**config.mk**
```make
export PLATFORM = asap7
export DESIGN_NAME = multi_pattern_pwm_flat
export DESIGN_NICKNAME = d
export VERILOG_FILES = /design/src/rtl/multi_pattern_pwm_if.sv /design/src/rtl/multi_pattern_pwm.sv /design/src/flat_wrapper.sv
export SDC_FILE = /design/constraint.sdc
export NUM_CORES = 1
export LEC_CHECK = 0
export ABC_AREA = 1
export BUFFER_PORTS_ARGS = -buffer_cell BUFx2_ASAP7_75t_R
export CAP_MARGIN = 20
export CORE_MARGIN = 1
export CORE_UTILIZATION = 45
export CORNER = TC
export CTS_CLUSTER_SIZE = 10
export DETAILED_ROUTE_END_ITERATION = 6
export PLACE_DENSITY = 0.63
export SETUP_SLACK_MARGIN = 2.0
export SYNTH_ARGS = -nofsm -noshare
export SYNTH_HDL_FRONTEND = slang
export SYNTH_SLANG_ARGS = --single-unit
```
**constraint.sdc**
```tcl
# times in ps, capacitances in fF
create_clock -name sys_clk -period 2080 [get_ports sys_clk]
set_clock_uncertainty 15 [all_clocks]
set_input_delay 104 -clock sys_clk [delete_from_list [all_inputs] [get_ports sys_clk]]
set_output_delay 104 -clock sys_clk [all_outputs]
set_load 1 [all_outputs]
```
**src/rtl/multi_pattern_pwm_if.sv**
```systemverilog
// rtl/multi_pattern_pwm_if.sv - configuration write port for multi_pattern_pwm
interface multi_pattern_pwm_if #(
    parameter int CH_NUM    = 4,
    parameter int PAT_WIDTH = 16
);
    logic                      cfg_we;
    logic [$clog2(CH_NUM)-1:0] cfg_ch;
    logic [2:0]                cfg_sel;
    logic [PAT_WIDTH-1:0]      cfg_wdata;

    modport master (output cfg_we, cfg_ch, cfg_sel, cfg_wdata);
    modport slave  (input  cfg_we, cfg_ch, cfg_sel, cfg_wdata);
endinterface

```
**src/rtl/multi_pattern_pwm.sv**
```systemverilog
// rtl/multi_pattern_pwm.sv - multi-channel pattern PWM generator
// Each channel plays PAT_WIDTH slots LSB first from a shadow-buffered register set.
module multi_pattern_pwm #(
    parameter int CH_NUM    = 4,
    parameter int PAT_WIDTH = 16,
    parameter int CNT_WIDTH = 8
) (
    input  logic                      sys_clk,
    input  logic                      sys_rst,
    multi_pattern_pwm_if.slave        cfg,
    input  logic [CH_NUM-1:0]         ch_en,
    input  logic                      start,
    input  logic                      stop,
    output logic [CH_NUM-1:0]         pwm_out,
    output logic [CH_NUM-1:0]         busy,
    output logic [CH_NUM-1:0]         done
);
    localparam int BIT_W = $clog2(PAT_WIDTH);
    localparam int CH_W  = $clog2(CH_NUM);
    localparam logic [BIT_W-1:0]     LAST_BIT = BIT_W'(PAT_WIDTH - 1);
    localparam logic [CNT_WIDTH:0]   ONE_S    = (CNT_WIDTH+1)'(1);
    localparam logic [CNT_WIDTH-1:0] ONE_C    = CNT_WIDTH'(1);

    typedef enum logic [1:0] {S_IDLE, S_DELAY, S_HIGH, S_LOW} state_t;

    typedef struct packed {
        logic [CNT_WIDTH-1:0] duty;
        logic [CNT_WIDTH-1:0] gap;
        logic [CNT_WIDTH-1:0] pulse_num;
        logic [PAT_WIDTH-1:0] pattern;
        logic [CNT_WIDTH-1:0] phase;
    } regs_t;

    localparam regs_t REGS_RST = '{
        duty:      ONE_C,
        gap:       ONE_C,
        pulse_num: ONE_C,
        pattern:   '0,
        phase:     '0
    };

    for (genvar i = 0; i < CH_NUM; i++) begin : g_ch
        state_t               state_q, state_d;
        regs_t                shadow_q, shadow_d;
        regs_t                active_q, active_d;
        logic [CNT_WIDTH:0]   slot_cnt_q, slot_cnt_d;
        logic [BIT_W-1:0]     bit_idx_q, bit_idx_d;
        logic [CNT_WIDTH-1:0] rep_cnt_q, rep_cnt_d;
        logic [CNT_WIDTH-1:0] phase_cnt_q, phase_cnt_d;
        logic                 pwm_q, pwm_d;
        logic                 busy_q, busy_d;
        logic                 done_q, done_d;

        logic [CNT_WIDTH:0]   duty_eff;
        logic [CNT_WIDTH:0]   slot_len;
        logic [CNT_WIDTH:0]   slot_next;
        logic [BIT_W-1:0]     bit_next;
        logic [CNT_WIDTH-1:0] rep_next;
        logic                 abort;

        always_comb begin
            state_d     = state_q;
            shadow_d    = shadow_q;
            active_d    = active_q;
            slot_cnt_d  = slot_cnt_q;
            bit_idx_d   = bit_idx_q;
            rep_cnt_d   = rep_cnt_q;
            phase_cnt_d = phase_cnt_q;
            done_d      = 1'b0;

            duty_eff  = (active_q.duty == '0) ? ONE_S : {1'b0, active_q.duty};
            slot_len  = duty_eff + {1'b0, active_q.gap};
            slot_next = slot_cnt_q + ONE_S;
            bit_next  = bit_idx_q + BIT_W'(1);
            rep_next  = rep_cnt_q + ONE_C;
            abort     = stop || ((state_q != S_IDLE) && !ch_en[i]);

            if (cfg.cfg_we && (cfg.cfg_ch == CH_W'(i))) begin
                case (cfg.cfg_sel)
                    3'd0:    shadow_d.duty      = cfg.cfg_wdata[CNT_WIDTH-1:0];
                    3'd1:    shadow_d.gap       = cfg.cfg_wdata[CNT_WIDTH-1:0];
                    3'd2:    shadow_d.pulse_num = cfg.cfg_wdata[CNT_WIDTH-1:0];
                    3'd3:    shadow_d.pattern   = cfg.cfg_wdata;
                    3'd4:    shadow_d.phase     = cfg.cfg_wdata[CNT_WIDTH-1:0];
                    default: ;
                endcase
            end

            // Loads below read shadow_q, so a same-cycle write lands one load later.
            if (abort) begin
                state_d = S_IDLE;
            end else begin
                case (state_q)
                    S_IDLE: begin
                        if (start && ch_en[i]) begin
                            active_d    = shadow_q;
                            rep_cnt_d   = '0;
                            bit_idx_d   = '0;
                            slot_cnt_d  = '0;
                            phase_cnt_d = '0;
                            if (shadow_q.phase != '0)
                                state_d = S_DELAY;
                            else
                                state_d = shadow_q.pattern[0] ? S_HIGH : S_LOW;
                        end
                    end
                    S_DELAY: begin
                        if (phase_cnt_q == active_q.phase - ONE_C)
                            state_d = active_q.pattern[0] ? S_HIGH : S_LOW;
                        else
                            phase_cnt_d = phase_cnt_q + ONE_C;
                    end
                    default: begin
                        if (slot_cnt_q == slot_len - ONE_S) begin
                            slot_cnt_d = '0;
                            if (bit_idx_q == LAST_BIT) begin
                                rep_cnt_d = rep_next;
                                bit_idx_d = '0;
                                if ((active_q.pulse_num != '0) && (rep_next == active_q.pulse_num)) begin
                                    state_d = S_IDLE;
                                    done_d  = 1'b1;
                                end else begin
                                    active_d = shadow_q;
                                    state_d  = shadow_q.pattern[0] ? S_HIGH : S_LOW;
                                end
                            end else begin
                                bit_idx_d = bit_next;
                                state_d   = active_q.pattern[bit_next] ? S_HIGH : S_LOW;
                            end
                        end else begin
                            slot_cnt_d = slot_next;
                            state_d    = (active_q.pattern[bit_idx_q] && (slot_next < duty_eff))
                                         ? S_HIGH : S_LOW;
                        end
                    end
                endcase
            end

            pwm_d  = (state_d == S_HIGH);
            busy_d = (state_d != S_IDLE);
        end

        always_ff @(posedge sys_clk or posedge sys_rst) begin
            if (sys_rst) begin
                state_q     <= S_IDLE;
                shadow_q    <= REGS_RST;
                active_q    <= REGS_RST;
                slot_cnt_q  <= '0;
                bit_idx_q   <= '0;
                rep_cnt_q   <= '0;
                phase_cnt_q <= '0;
                pwm_q       <= 1'b0;
                busy_q      <= 1'b0;
                done_q      <= 1'b0;
            end else begin
                state_q     <= state_d;
                shadow_q    <= shadow_d;
                active_q    <= active_d;
                slot_cnt_q  <= slot_cnt_d;
                bit_idx_q   <= bit_idx_d;
                rep_cnt_q   <= rep_cnt_d;
                phase_cnt_q <= phase_cnt_d;
                pwm_q       <= pwm_d;
                busy_q      <= busy_d;
                done_q      <= done_d;
            end
        end

        assign pwm_out[i] = pwm_q;
        assign busy[i]    = busy_q;
        assign done[i]    = done_q;
    end
endmodule

```
**src/flat_wrapper.sv**
```systemverilog
// flat-port wrapper written by rule: the top's interface ports become plain ports
module multi_pattern_pwm_flat 
#(
    parameter int CH_NUM    = 4,
    parameter int PAT_WIDTH = 16,
    parameter int CNT_WIDTH = 8
)
  (sys_clk, sys_rst, ch_en, start, stop, pwm_out, busy, done, cfg_cfg_we, cfg_cfg_ch, cfg_cfg_sel, cfg_cfg_wdata);
  multi_pattern_pwm_if #(.CH_NUM(CH_NUM), .PAT_WIDTH(PAT_WIDTH)) cfg_i ();
  input  logic sys_clk;
  input  logic sys_rst;
  input  logic [CH_NUM-1:0] ch_en;
  input  logic start;
  input  logic stop;
  output logic [CH_NUM-1:0] pwm_out;
  output logic [CH_NUM-1:0] busy;
  output logic [CH_NUM-1:0] done;
  input wire logic [$bits(cfg_i.cfg_we)-1:0] cfg_cfg_we;
  input wire logic [$bits(cfg_i.cfg_ch)-1:0] cfg_cfg_ch;
  input wire logic [$bits(cfg_i.cfg_sel)-1:0] cfg_cfg_sel;
  input wire logic [$bits(cfg_i.cfg_wdata)-1:0] cfg_cfg_wdata;
  assign cfg_i.cfg_we = cfg_cfg_we;
  assign cfg_i.cfg_ch = cfg_cfg_ch;
  assign cfg_i.cfg_sel = cfg_cfg_sel;
  assign cfg_i.cfg_wdata = cfg_cfg_wdata;
  multi_pattern_pwm #(.CH_NUM(CH_NUM), .PAT_WIDTH(PAT_WIDTH), .CNT_WIDTH(CNT_WIDTH)) u_core (.sys_clk(sys_clk), .sys_rst(sys_rst), .cfg(cfg_i), .ch_en(ch_en), .start(start), .stop(stop), .pwm_out(pwm_out), .busy(busy), .done(done));
endmodule
```
==> results of run 1 <==
## synth_stat cells, drive strengths merged (14+ instances only)
library cell    n
AND2           75
AND3          103
AND4           17
AO21          305
AO22           14
AO32           15
AOI21         269
BUF           173
DFFASRHQN     520
INV           652
NAND2         249
NAND3          24
NOR2          587
NOR3          212
OA21           43
OA211          19
OAI21         108
OR3            45
XNOR2          43
XOR2          205
## layout make-up
class,count,share of cell area (%)
multi-input combinational,2398,48.2
timing repair buffer,82,1.27
tie,520,4.17
sequential,520,36.1
inverter,652,5.25
clock inverter,3,0.166
tap,308,1.64
clock buffer,57,3.21
## worst max-delay path, delay by kind of cell (launching register included)
kind            cells  cell delay [ps]
simple gates        9              267
buf+inv             2              131
compound gates      4               91
flops               1               87
fa+ha+maj           1               38
xor+xnor            1               32
## power breakdown
| group | leakage (nW) | internal [mW] | total [mW] | switching (mW) |
|---|---|---|---|---|
| combinational | 244 | 0.397 | 0.870 | 0.473 |
| sequential | 84.6 | 0.368 | 0.443 | 0.0755 |
| clock | 28.6 | 0.180 | 0.301 | 0.120 |
## path summary, 6_finish.rpt
kind	start	to	slack (ps)	cells past startpoint
worst max-delay path	u_core.g_ch[0].active_q[45]	u_core.g_ch[0].active_q[7]	1377	17
worst min-delay path	sys_rst	u_core.g_ch[0].phase_cnt_q[6]	12	3
worst max register to register	u_core.g_ch[0].active_q[45]	u_core.g_ch[0].active_q[7]	1377	17
worst min register to register	u_core.g_ch[2].shadow_q[14]	u_core.g_ch[2].active_q[14]	48	3
max in group asynchronous	sys_rst	u_core.g_ch[2].active_q[24]	1613	6
min in group sys_clk	ch_en[1]	u_core.g_ch[1].busy_q	25	3
## sequential cells by signal (all words and copies together), names as in the netlist
register                 count
u_core.g_ch.shadow_q       192
u_core.g_ch.rep_cnt_q       32
u_core.g_ch.phase_cnt_q     32
u_core.g_ch.state_q          8
u_core.g_ch.done_q           4
u_core.g_ch.pwm_q            4
u_core.g_ch.slot_cnt_q      36
u_core.g_ch.busy_q           4
u_core.g_ch.bit_idx_q       16
u_core.g_ch.active_q       192
## placed cells by master (no fill, tap or decap), types with 22 or more instances in the layout
master,netlist,layout
XOR2x2,205,205
NOR3x1,210,210
AOI21x1,269,269
BUFx2,111,42
DFFASRHQNx1,520,520
NAND3x1,22,22
OAI21x1,108,108
OA21x2,43,43
BUFx16f,0,52
XNOR2x2,42,42
AND3x1,103,103
AND2x2,75,75
BUFx3,41,34
INVx1,650,646
NAND2x1,249,249
NOR2x1,587,587
TIEHIx1,1,520
AO21x1,305,305
OR3x1,45,45
## routing by layer
| layer | vias up | wire length, um | part of all wire, % | GRT usage [%] |
|---|---|---|---|---|
| M1 | 12200 | - | - | - |
| M2 | 18100 | 3870 | 41 | 22.6 |
| M3 | 1182 | 4790 | 50 | 19.1 |
| M4 | 114 | 757 | 7.9 | 1.85 |
| M5 | 0 | 136 | 1.4 | 1.08 |
| M6 | 0 | 0 | 0 | 0 |
| M7 | - | 0 | 0 | 0 |
## cell families (layout without fill, tap and decap cells)
family	after synthesis	in the layout	synth area share [%]
other	1	520	0.00869
AOI/OAI and AO/OA	820	820	17.5
xor gates and xnor gates	248	248	7.91
DFF	520	520	39.2
buffers and inverters	825	794	8.53
adders and majority gates	6	6	0.214
and+or+nand+nor	1324	1324	26.6
==> results, run 1 <==
- The distinct cell type count after synthesis is 41.
- The routed wire length is 9550 um.
- The arrival time reported for the critical path endpoint is 774 ps.
- For this run, the number of Yosys warnings is 1.
- Setup violations remaining at the end of the flow were counted as 0.
- Sorting the synthesized cells by area gives the leading types as DFFASRHQNx1 39%, NOR2x1 10%, NOR3x1 6.7%.
- The type of origin of the critical path is a flop.
- The number of buffers inserted for hold repair after clock tree synthesis is 1.
- In this run the worst hold path is classified as in2async.
- For this design, the slowest cell found on the critical path is BUFx3.
- The placed cell count is 4479.
- The overall routing resource usage is 9.15%.
- The final worst-path cycle share is 33.8%.
- Post-CTS timing repair inserted 0 buffers for setup.
- The first TritonRoute pass finished after 4 iterations.
- In this run, CTS created clock tree buffers numbering 57.
- The quantity of I/O buffers inserted on ports is 41.
- The later-pin clock latency in the skew report is 110 ps.
- The residual antenna-violating net count after detailed routing is 0.
- The area of all placed cells without fillers is 546 um2.
- The detailed-placement wirelength estimate is 6510 um.
- The average cell area after synthesis is 0.134 um2.
- The worst path setup slack after routing is 1377 ps.
- The top cell type by area accounts for 39.2% of the synthesized area.
- The part of the Yosys area used for sequential elements is 39.2%.
- The signal on the critical path passes through NAND2x1, NOR2x1, AOI21x1, AOI21x1, FAx1, INVx1, XOR2x2, NAND2x1, AOI21x1, NAND3x1, NOR2x1, NAND2x1, OAI21x1, NAND3x2, BUFx3, NOR3x1, NOR2x1.
- The clock sink count is 520.
- The total cell area at the placement stage is 527 um2.
- The starting density of the core is 45.4%.
- The mean routed wirelength per cell is 2.10 um.
- The site row count is 123.
- The clock transition at the registers of the reported paths is 12 ps.
- The post-synthesis instance area is 503 um2.
- From bottom edge to top edge, the die measures 35.4 um.
- The data required time of the worst path is 2150 ps.
- The share of synthesized registers carrying an async set or reset is 100%.
- The run finished with clean final reports.
- The type of destination of the critical path is a flop.
- The setup path with the least slack is of type reg2reg.
- The global-route wire length before repair is 15100 um.
- The slew at the pin closest to its max-slew limit is 252 ps.
- The biggest fanout along the worst timing path is 36.
- The tool flagged a number of max-cap violations equal to 0.
- The leftover overflow at the end of global routing is 0.
- Prior to clock tree synthesis, the placed netlist has a worst setup slack of 1371 ps.
- The die boundary width is 35.4 um.
- The leakage power of the design is 357 nW.
- In this run the deepest clock path goes through 3 buffers.
- The number of nets in the final layout is 4265.
- In this run the number of H-tree levels came out at 2.
- The multi-input logic area is 263 um2.
- The repair_antennas step left the layout with diodes totalling 0.
- The number of register bits inferred by synthesis is 520.
- The first routing iteration left 524 violations.
- The area occupied by registers is 197 um2.
- The fill cell instance count of the final layout is 5865.
- The biggest area contributor in the post-synthesis netlist is DFFASRHQNx1.
- The gate count after technology mapping is 3744.
- The share of final-layout standard cells stronger than drive strength 1 is 13.0%.
- The total negative slack for setup checks is 0 ps.
- The count of pins on the block boundary is 42.
- The delay of the slowest cell on the worst path is 104 ps.
- The most frequently used flop master after synthesis is DFFASRHQNx1.
- The final-report max-slew violation count is 0.
- The routed design could run at a clock period as short as 703 ps.
- In this run the power density over the cells is 2960 mW/mm2.
- The maximum number of pins on one net before global-route repair is 105.
- The quantity of gates resized following cts is 0.
- The root cell of the clock tree is BUFx8.
- The count of cells in the finished layout, fillers not included, comes to 4540.
- The fmax is 1.42 GHz.
- Summing over every cut layer, the via total after detailed routing is 31.6k.
- The via count of the first global-routing pass is 28.8k.
- Once layout is complete, the utilization of the core stands at 49.3%.
- In this run the tightest slew margin relative to its limit is 21.1%.
- The total count of hold-check failures in the final report is 0.
- The post-route worst hold slack is 12.0 ps.
- At the end of routability-driven placement, the weighted congestion stood at 0.560.
- Setup repair after global routing left no endpoint under its margin.
- The overall power is 1.61 mW.
- Dividing the detail-routed via count by the number of cells gives 6.96.
- The clock tree from TritonCTS is built.
- The die covers 0.00126 mm2.
- The floorplan step defined a core boundary enclosing 0.00111 mm2.
- The area added between synthesis and finish is 8.51%.
- The maximum VDD drop is 1.54 mV.
- The count of unresolved DRC violations after routing is 0.
(Power assumes the default switching activity.)
==> run 2: changes to the inputs <==
--- a/config.mk
+++ b/config.mk
@@ -13,7 +13,7 @@
 export CORNER = TC
 export CTS_CLUSTER_SIZE = 10
 export DETAILED_ROUTE_END_ITERATION = 6
-export PLACE_DENSITY = 0.63
+export PLACE_DENSITY = 0.6
 export SETUP_SLACK_MARGIN = 2.0
 export SYNTH_ARGS = -nofsm -noshare
 export SYNTH_HDL_FRONTEND = slang
==> constraint.sdc (replaced) <==
# times in ps, capacitances in fF
create_clock -name sys_clk -period 730 [get_ports sys_clk]
set_clock_uncertainty 15 [all_clocks]
set_input_delay 36.5 -clock sys_clk [delete_from_list [all_inputs] [get_ports sys_clk]]
set_output_delay 36.5 -clock sys_clk [all_outputs]
set_load 1 [all_outputs]
==> run 2 against run 1 <==
  * Critical path depth up 2
  * Routed wire length increased by 2.6%
  * Worst setup slack worse by 1300 ps
  * Via count grew 1.4%
  * Largest cell class unchanged
  * Cell area increased by 0.79%
  * Combinational power rose to 2.9 times the previous value
  * Total power grew to 2.9 times the previous value
  * Sequential share of layout area shrank 0.28 points
  * Critical endpoint is now u_core.g_ch[1].active_q[16]
  * Highest routed layer unchanged
  * Critical path type unchanged
==> results, run 2 (same netlist as run 1, synthesis figures left out) <==
- The flow ran to the end, and the final reports show no timing, DRC or antenna violations.
- The clock sink count was 520 (unchanged).
- The count of pins on the block boundary is 42 (unchanged).
- The M2 global-route usage is 23.7% (+1.1 points).
- The worst slack at placement was 94.4 ps (-1277 ps).
- TritonCTS built the clock tree.
- The slew at the pin closest to its max-slew limit is 255 ps (+2.26 ps).
- The data required time of the worst path is 811 ps (-1339 ps).
- The fmax is 1.56 GHz (+9.8%).
- The internal cell power is 2.70 mW (+190%).
- The worst path setup slack after routing is 89.2 ps (-1287 ps).
- The clock transition at the registers of the reported paths is 12 ps (about the same).
- The length of routed wiring on M2 is 4130 um (+6.8%).
- The leakage power of the design is 363 nW (+1.6%).
- The total die area is 0.00126 mm2 (unchanged).
- The maximum VDD drop came to 4.74 mV (+210%).
- The ratio of routed vias to standard cells is 6.98 (+0.29%).
- The mean routed wirelength per cell is 2.14 um (+1.5%).
- The die boundary width is 35.4 um (unchanged).
- The fraction of power consumed by sequential logic is 27.4% (about the same).
- The number of nets in the final layout is 4314 (+1.1%).
- The M3 usage is 19.5% (+0.40 points).
- The max-capacitance violation count is 0 (unchanged).
- The routability congestion estimate came to 0.560 (about the same).
- The die extent in y is 35.4 um (unchanged).
- The M4 wirelength from detailed routing is 608 um (-20%).
- The final-report max-slew violation count is 0 (unchanged).
- The routed wire length was 9800 um (+2.6%).
- The routed length on M3 came to 4880 um (+2.1%).
- The iteration count of the initial detailed-routing pass is 4 (unchanged).
- The number of buffers inserted for hold repair after clock tree synthesis is 45 (+44).
- The count of unresolved DRC violations after routing is 0 (unchanged).
- In this design, the largest share of critical-path delay is due to simple AND/OR/NAND/NOR gates.
- The top cell types in the final layout, fill and taps aside, are 646 x INVx1, 587 x NOR2x1, 520 x DFFASRHQNx1, 520 x TIEHIx1, 305 x AO21x1.
- The antenna diode count is 0 (unchanged).
- Setup repair after global routing left no endpoint under its margin.
- The H-tree depth reported by CTS is 2 (unchanged).
- The most crowded layer after global routing is M2.
- The net switching power is 1.91 mW (+190%).
- The area of all placed cells without fillers is 550 um2 (+0.79%).
- The switching fraction of total power is 41.4% (about the same).
- The starting density of the core is 45.4% (unchanged).
- The post-CTS setup buffer count is 0 (unchanged).
- In the final layout, the registers with the most flip-flops are u_core.g_ch.active_q x192, u_core.g_ch.shadow_q x192, u_core.g_ch.slot_cnt_q x36.
- The critical path goes through NAND2x1, NOR2x1, AOI21x1, AOI21x1, FAx1, INVx1, NAND2x1, INVx1, OAI21x1, XOR2x2, NAND2x1, NOR2x1, NAND2x1, INVx2, AOI21x1, NOR3x2, BUFx3, AOI21x1, NOR2x1.
- The part of the total power dissipated in combinational logic came to 53.9% (about the same).
- The delay of the slowest cell on the worst path came to 83 ps (-20 ps).
- The share of final-layout standard cells stronger than drive strength 1 came to 14.0% (+1.0 points).
- The setup-violating endpoint count in the final report is 0 (unchanged).
- The overall routing resource usage is 9.43% (+0.28 points).
- The area added between synthesis and finish is 9.36%.
- The total count of hold-check failures in the final report came to 0 (unchanged).
- The worst setup path is launched from a flop.
- The maximum number of pins on one net before global-route repair is 121 (+15%).
- The count of buffer and inverter cells on the critical path came to 4 (+2).
- The buffer levels on the longest clock path was 3 (unchanged).
- The core outline area was 0.00111 mm2 (unchanged).
- The M4 track demand over resource in global routing is 1.36% (-0.49 points).
- The areal power density over the cells is 8380 mW/mm2 (+180%).
- The shortest period the worst path allows is 641 ps (-62.7 ps).
- The residual antenna-violating net count after detailed routing is 0 (unchanged).
- The worst slew margin relative to its limit is 20.4% (-0.70 points).
- The detailed-placement wirelength estimate is 6530 um (+0.26%).
- The type of destination of the critical path is a flop.
- The later-pin clock latency in the skew report is 111 ps (about the same).
- The global-route wire length before repair was 15500 um (+2.6%).
- The library cell used most frequently in the layout, excluding fill and tap cells, is INVx1.
- The biggest fanout along the worst timing path came to 21 (-42%).
- The via count of the first global-routing pass is 29.0k (+0.87%).
- The leftover overflow at the end of global routing is 0 (unchanged).
- The overall power is 4.61 mW (+190%).
- The number of buffers added by the clock tree synthesis step came to 57 (unchanged).
- On the critical path, the stage with the largest delay is an instance of DFFASRHQNx1.
- The post-route worst hold slack is 8.12 ps (-3.86 ps).
- The arrival time reported for the critical path endpoint is 722 ps (-52 ps).
- The total cell area at the placement stage is 529 um2 (+0.22%).
- The number of vias in the routed layout is 32.0k (+1.4%).
- The quantity of I/O buffers inserted on ports is 41 (unchanged).
- The clock share of power is 18.6% (about the same).
- The tree is rooted in a BUFx8.
- The starting DRC count in detailed routing is 699 (+33%).
- The classification of the worst-slack hold path is in2reg.
- The final worst-path cycle share is 87.8% (+54 points).
- The site row count is 123 (unchanged).
- The total negative slack for setup checks was 0 ps (unchanged).
- The setup path with the least slack is of type reg2reg.
run 2: cell types whose count changed in the layout (fill, tap and decap cells not counted), sizes merged:
cell	change
BUF	+49
CKINVDC	-1
INV	+1
run 2: path summary, 6_finish.rpt:
path	start	end	slack, ps	depth (start not counted)
worst min-delay path	stop	u_core.g_ch[2].state_q[1]	8	6
worst max register to register	u_core.g_ch[1].active_q[46]	u_core.g_ch[1].active_q[16]	89	19
worst min register to register	u_core.g_ch[1].shadow_q[23]	u_core.g_ch[1].active_q[23]	49	3
max in group asynchronous	sys_rst	u_core.g_ch[2].active_q[32]	532	8
min in group asynchronous	sys_rst	u_core.g_ch[0].active_q[24]	16	7
worst max-delay path	u_core.g_ch[1].active_q[46]	u_core.g_ch[1].active_q[16]	89	19
run 2: routing by layer:
layer  share of wire (%)  vias to the layer above
M1                     -                    12300
M2                    42                    18400
M3                    50                     1152
M4                   6.2                      127
M5                   1.8                        0
M6                     0                        0
M7                     0                        -
run 2: worst min-delay path, cell delays in order:
cell	delay (ps)
BUFx2	13
BUFx2	28
AO21x1	24
AOI21x1	10
NAND2x1	18
INVx1	10
run 2: final cells by class:
class / instances / area (um2)
inverters: 652 / 28.7
repair buffers: 131 / 11.4
tie cells: 520 / 22.7
clock inverters: 3 / 0.729
multi-input cells: 2398 / 263
fillers: 6005 / 558
clock buffers: 57 / 17.6
well taps: 308 / 8.98
flip-flops and latches: 520 / 197
run 2: metrics by stage:
step           instances  utilization, %
2_1_floorplan       4263               -
3_3_place_gp        4484            47.7
3_5_place_dp        4484            47.7
4_1_cts             4589            49.7
5_1_grt             4589            49.7
6_report            4589            49.7
run 2: power by group through the flow:
stage / logic, mW / registers [mW] / clock network, mW
after floorplan: 2.34 / 1.23 / 0
after global placement: 2.48 / 1.28 / 0
after detailed placement: 2.49 / 1.28 / 0
after CTS: 2.50 / 1.27 / 0.871
after global routing: 2.63 / 1.28 / 0.902
final: 2.49 / 1.26 / 0.859
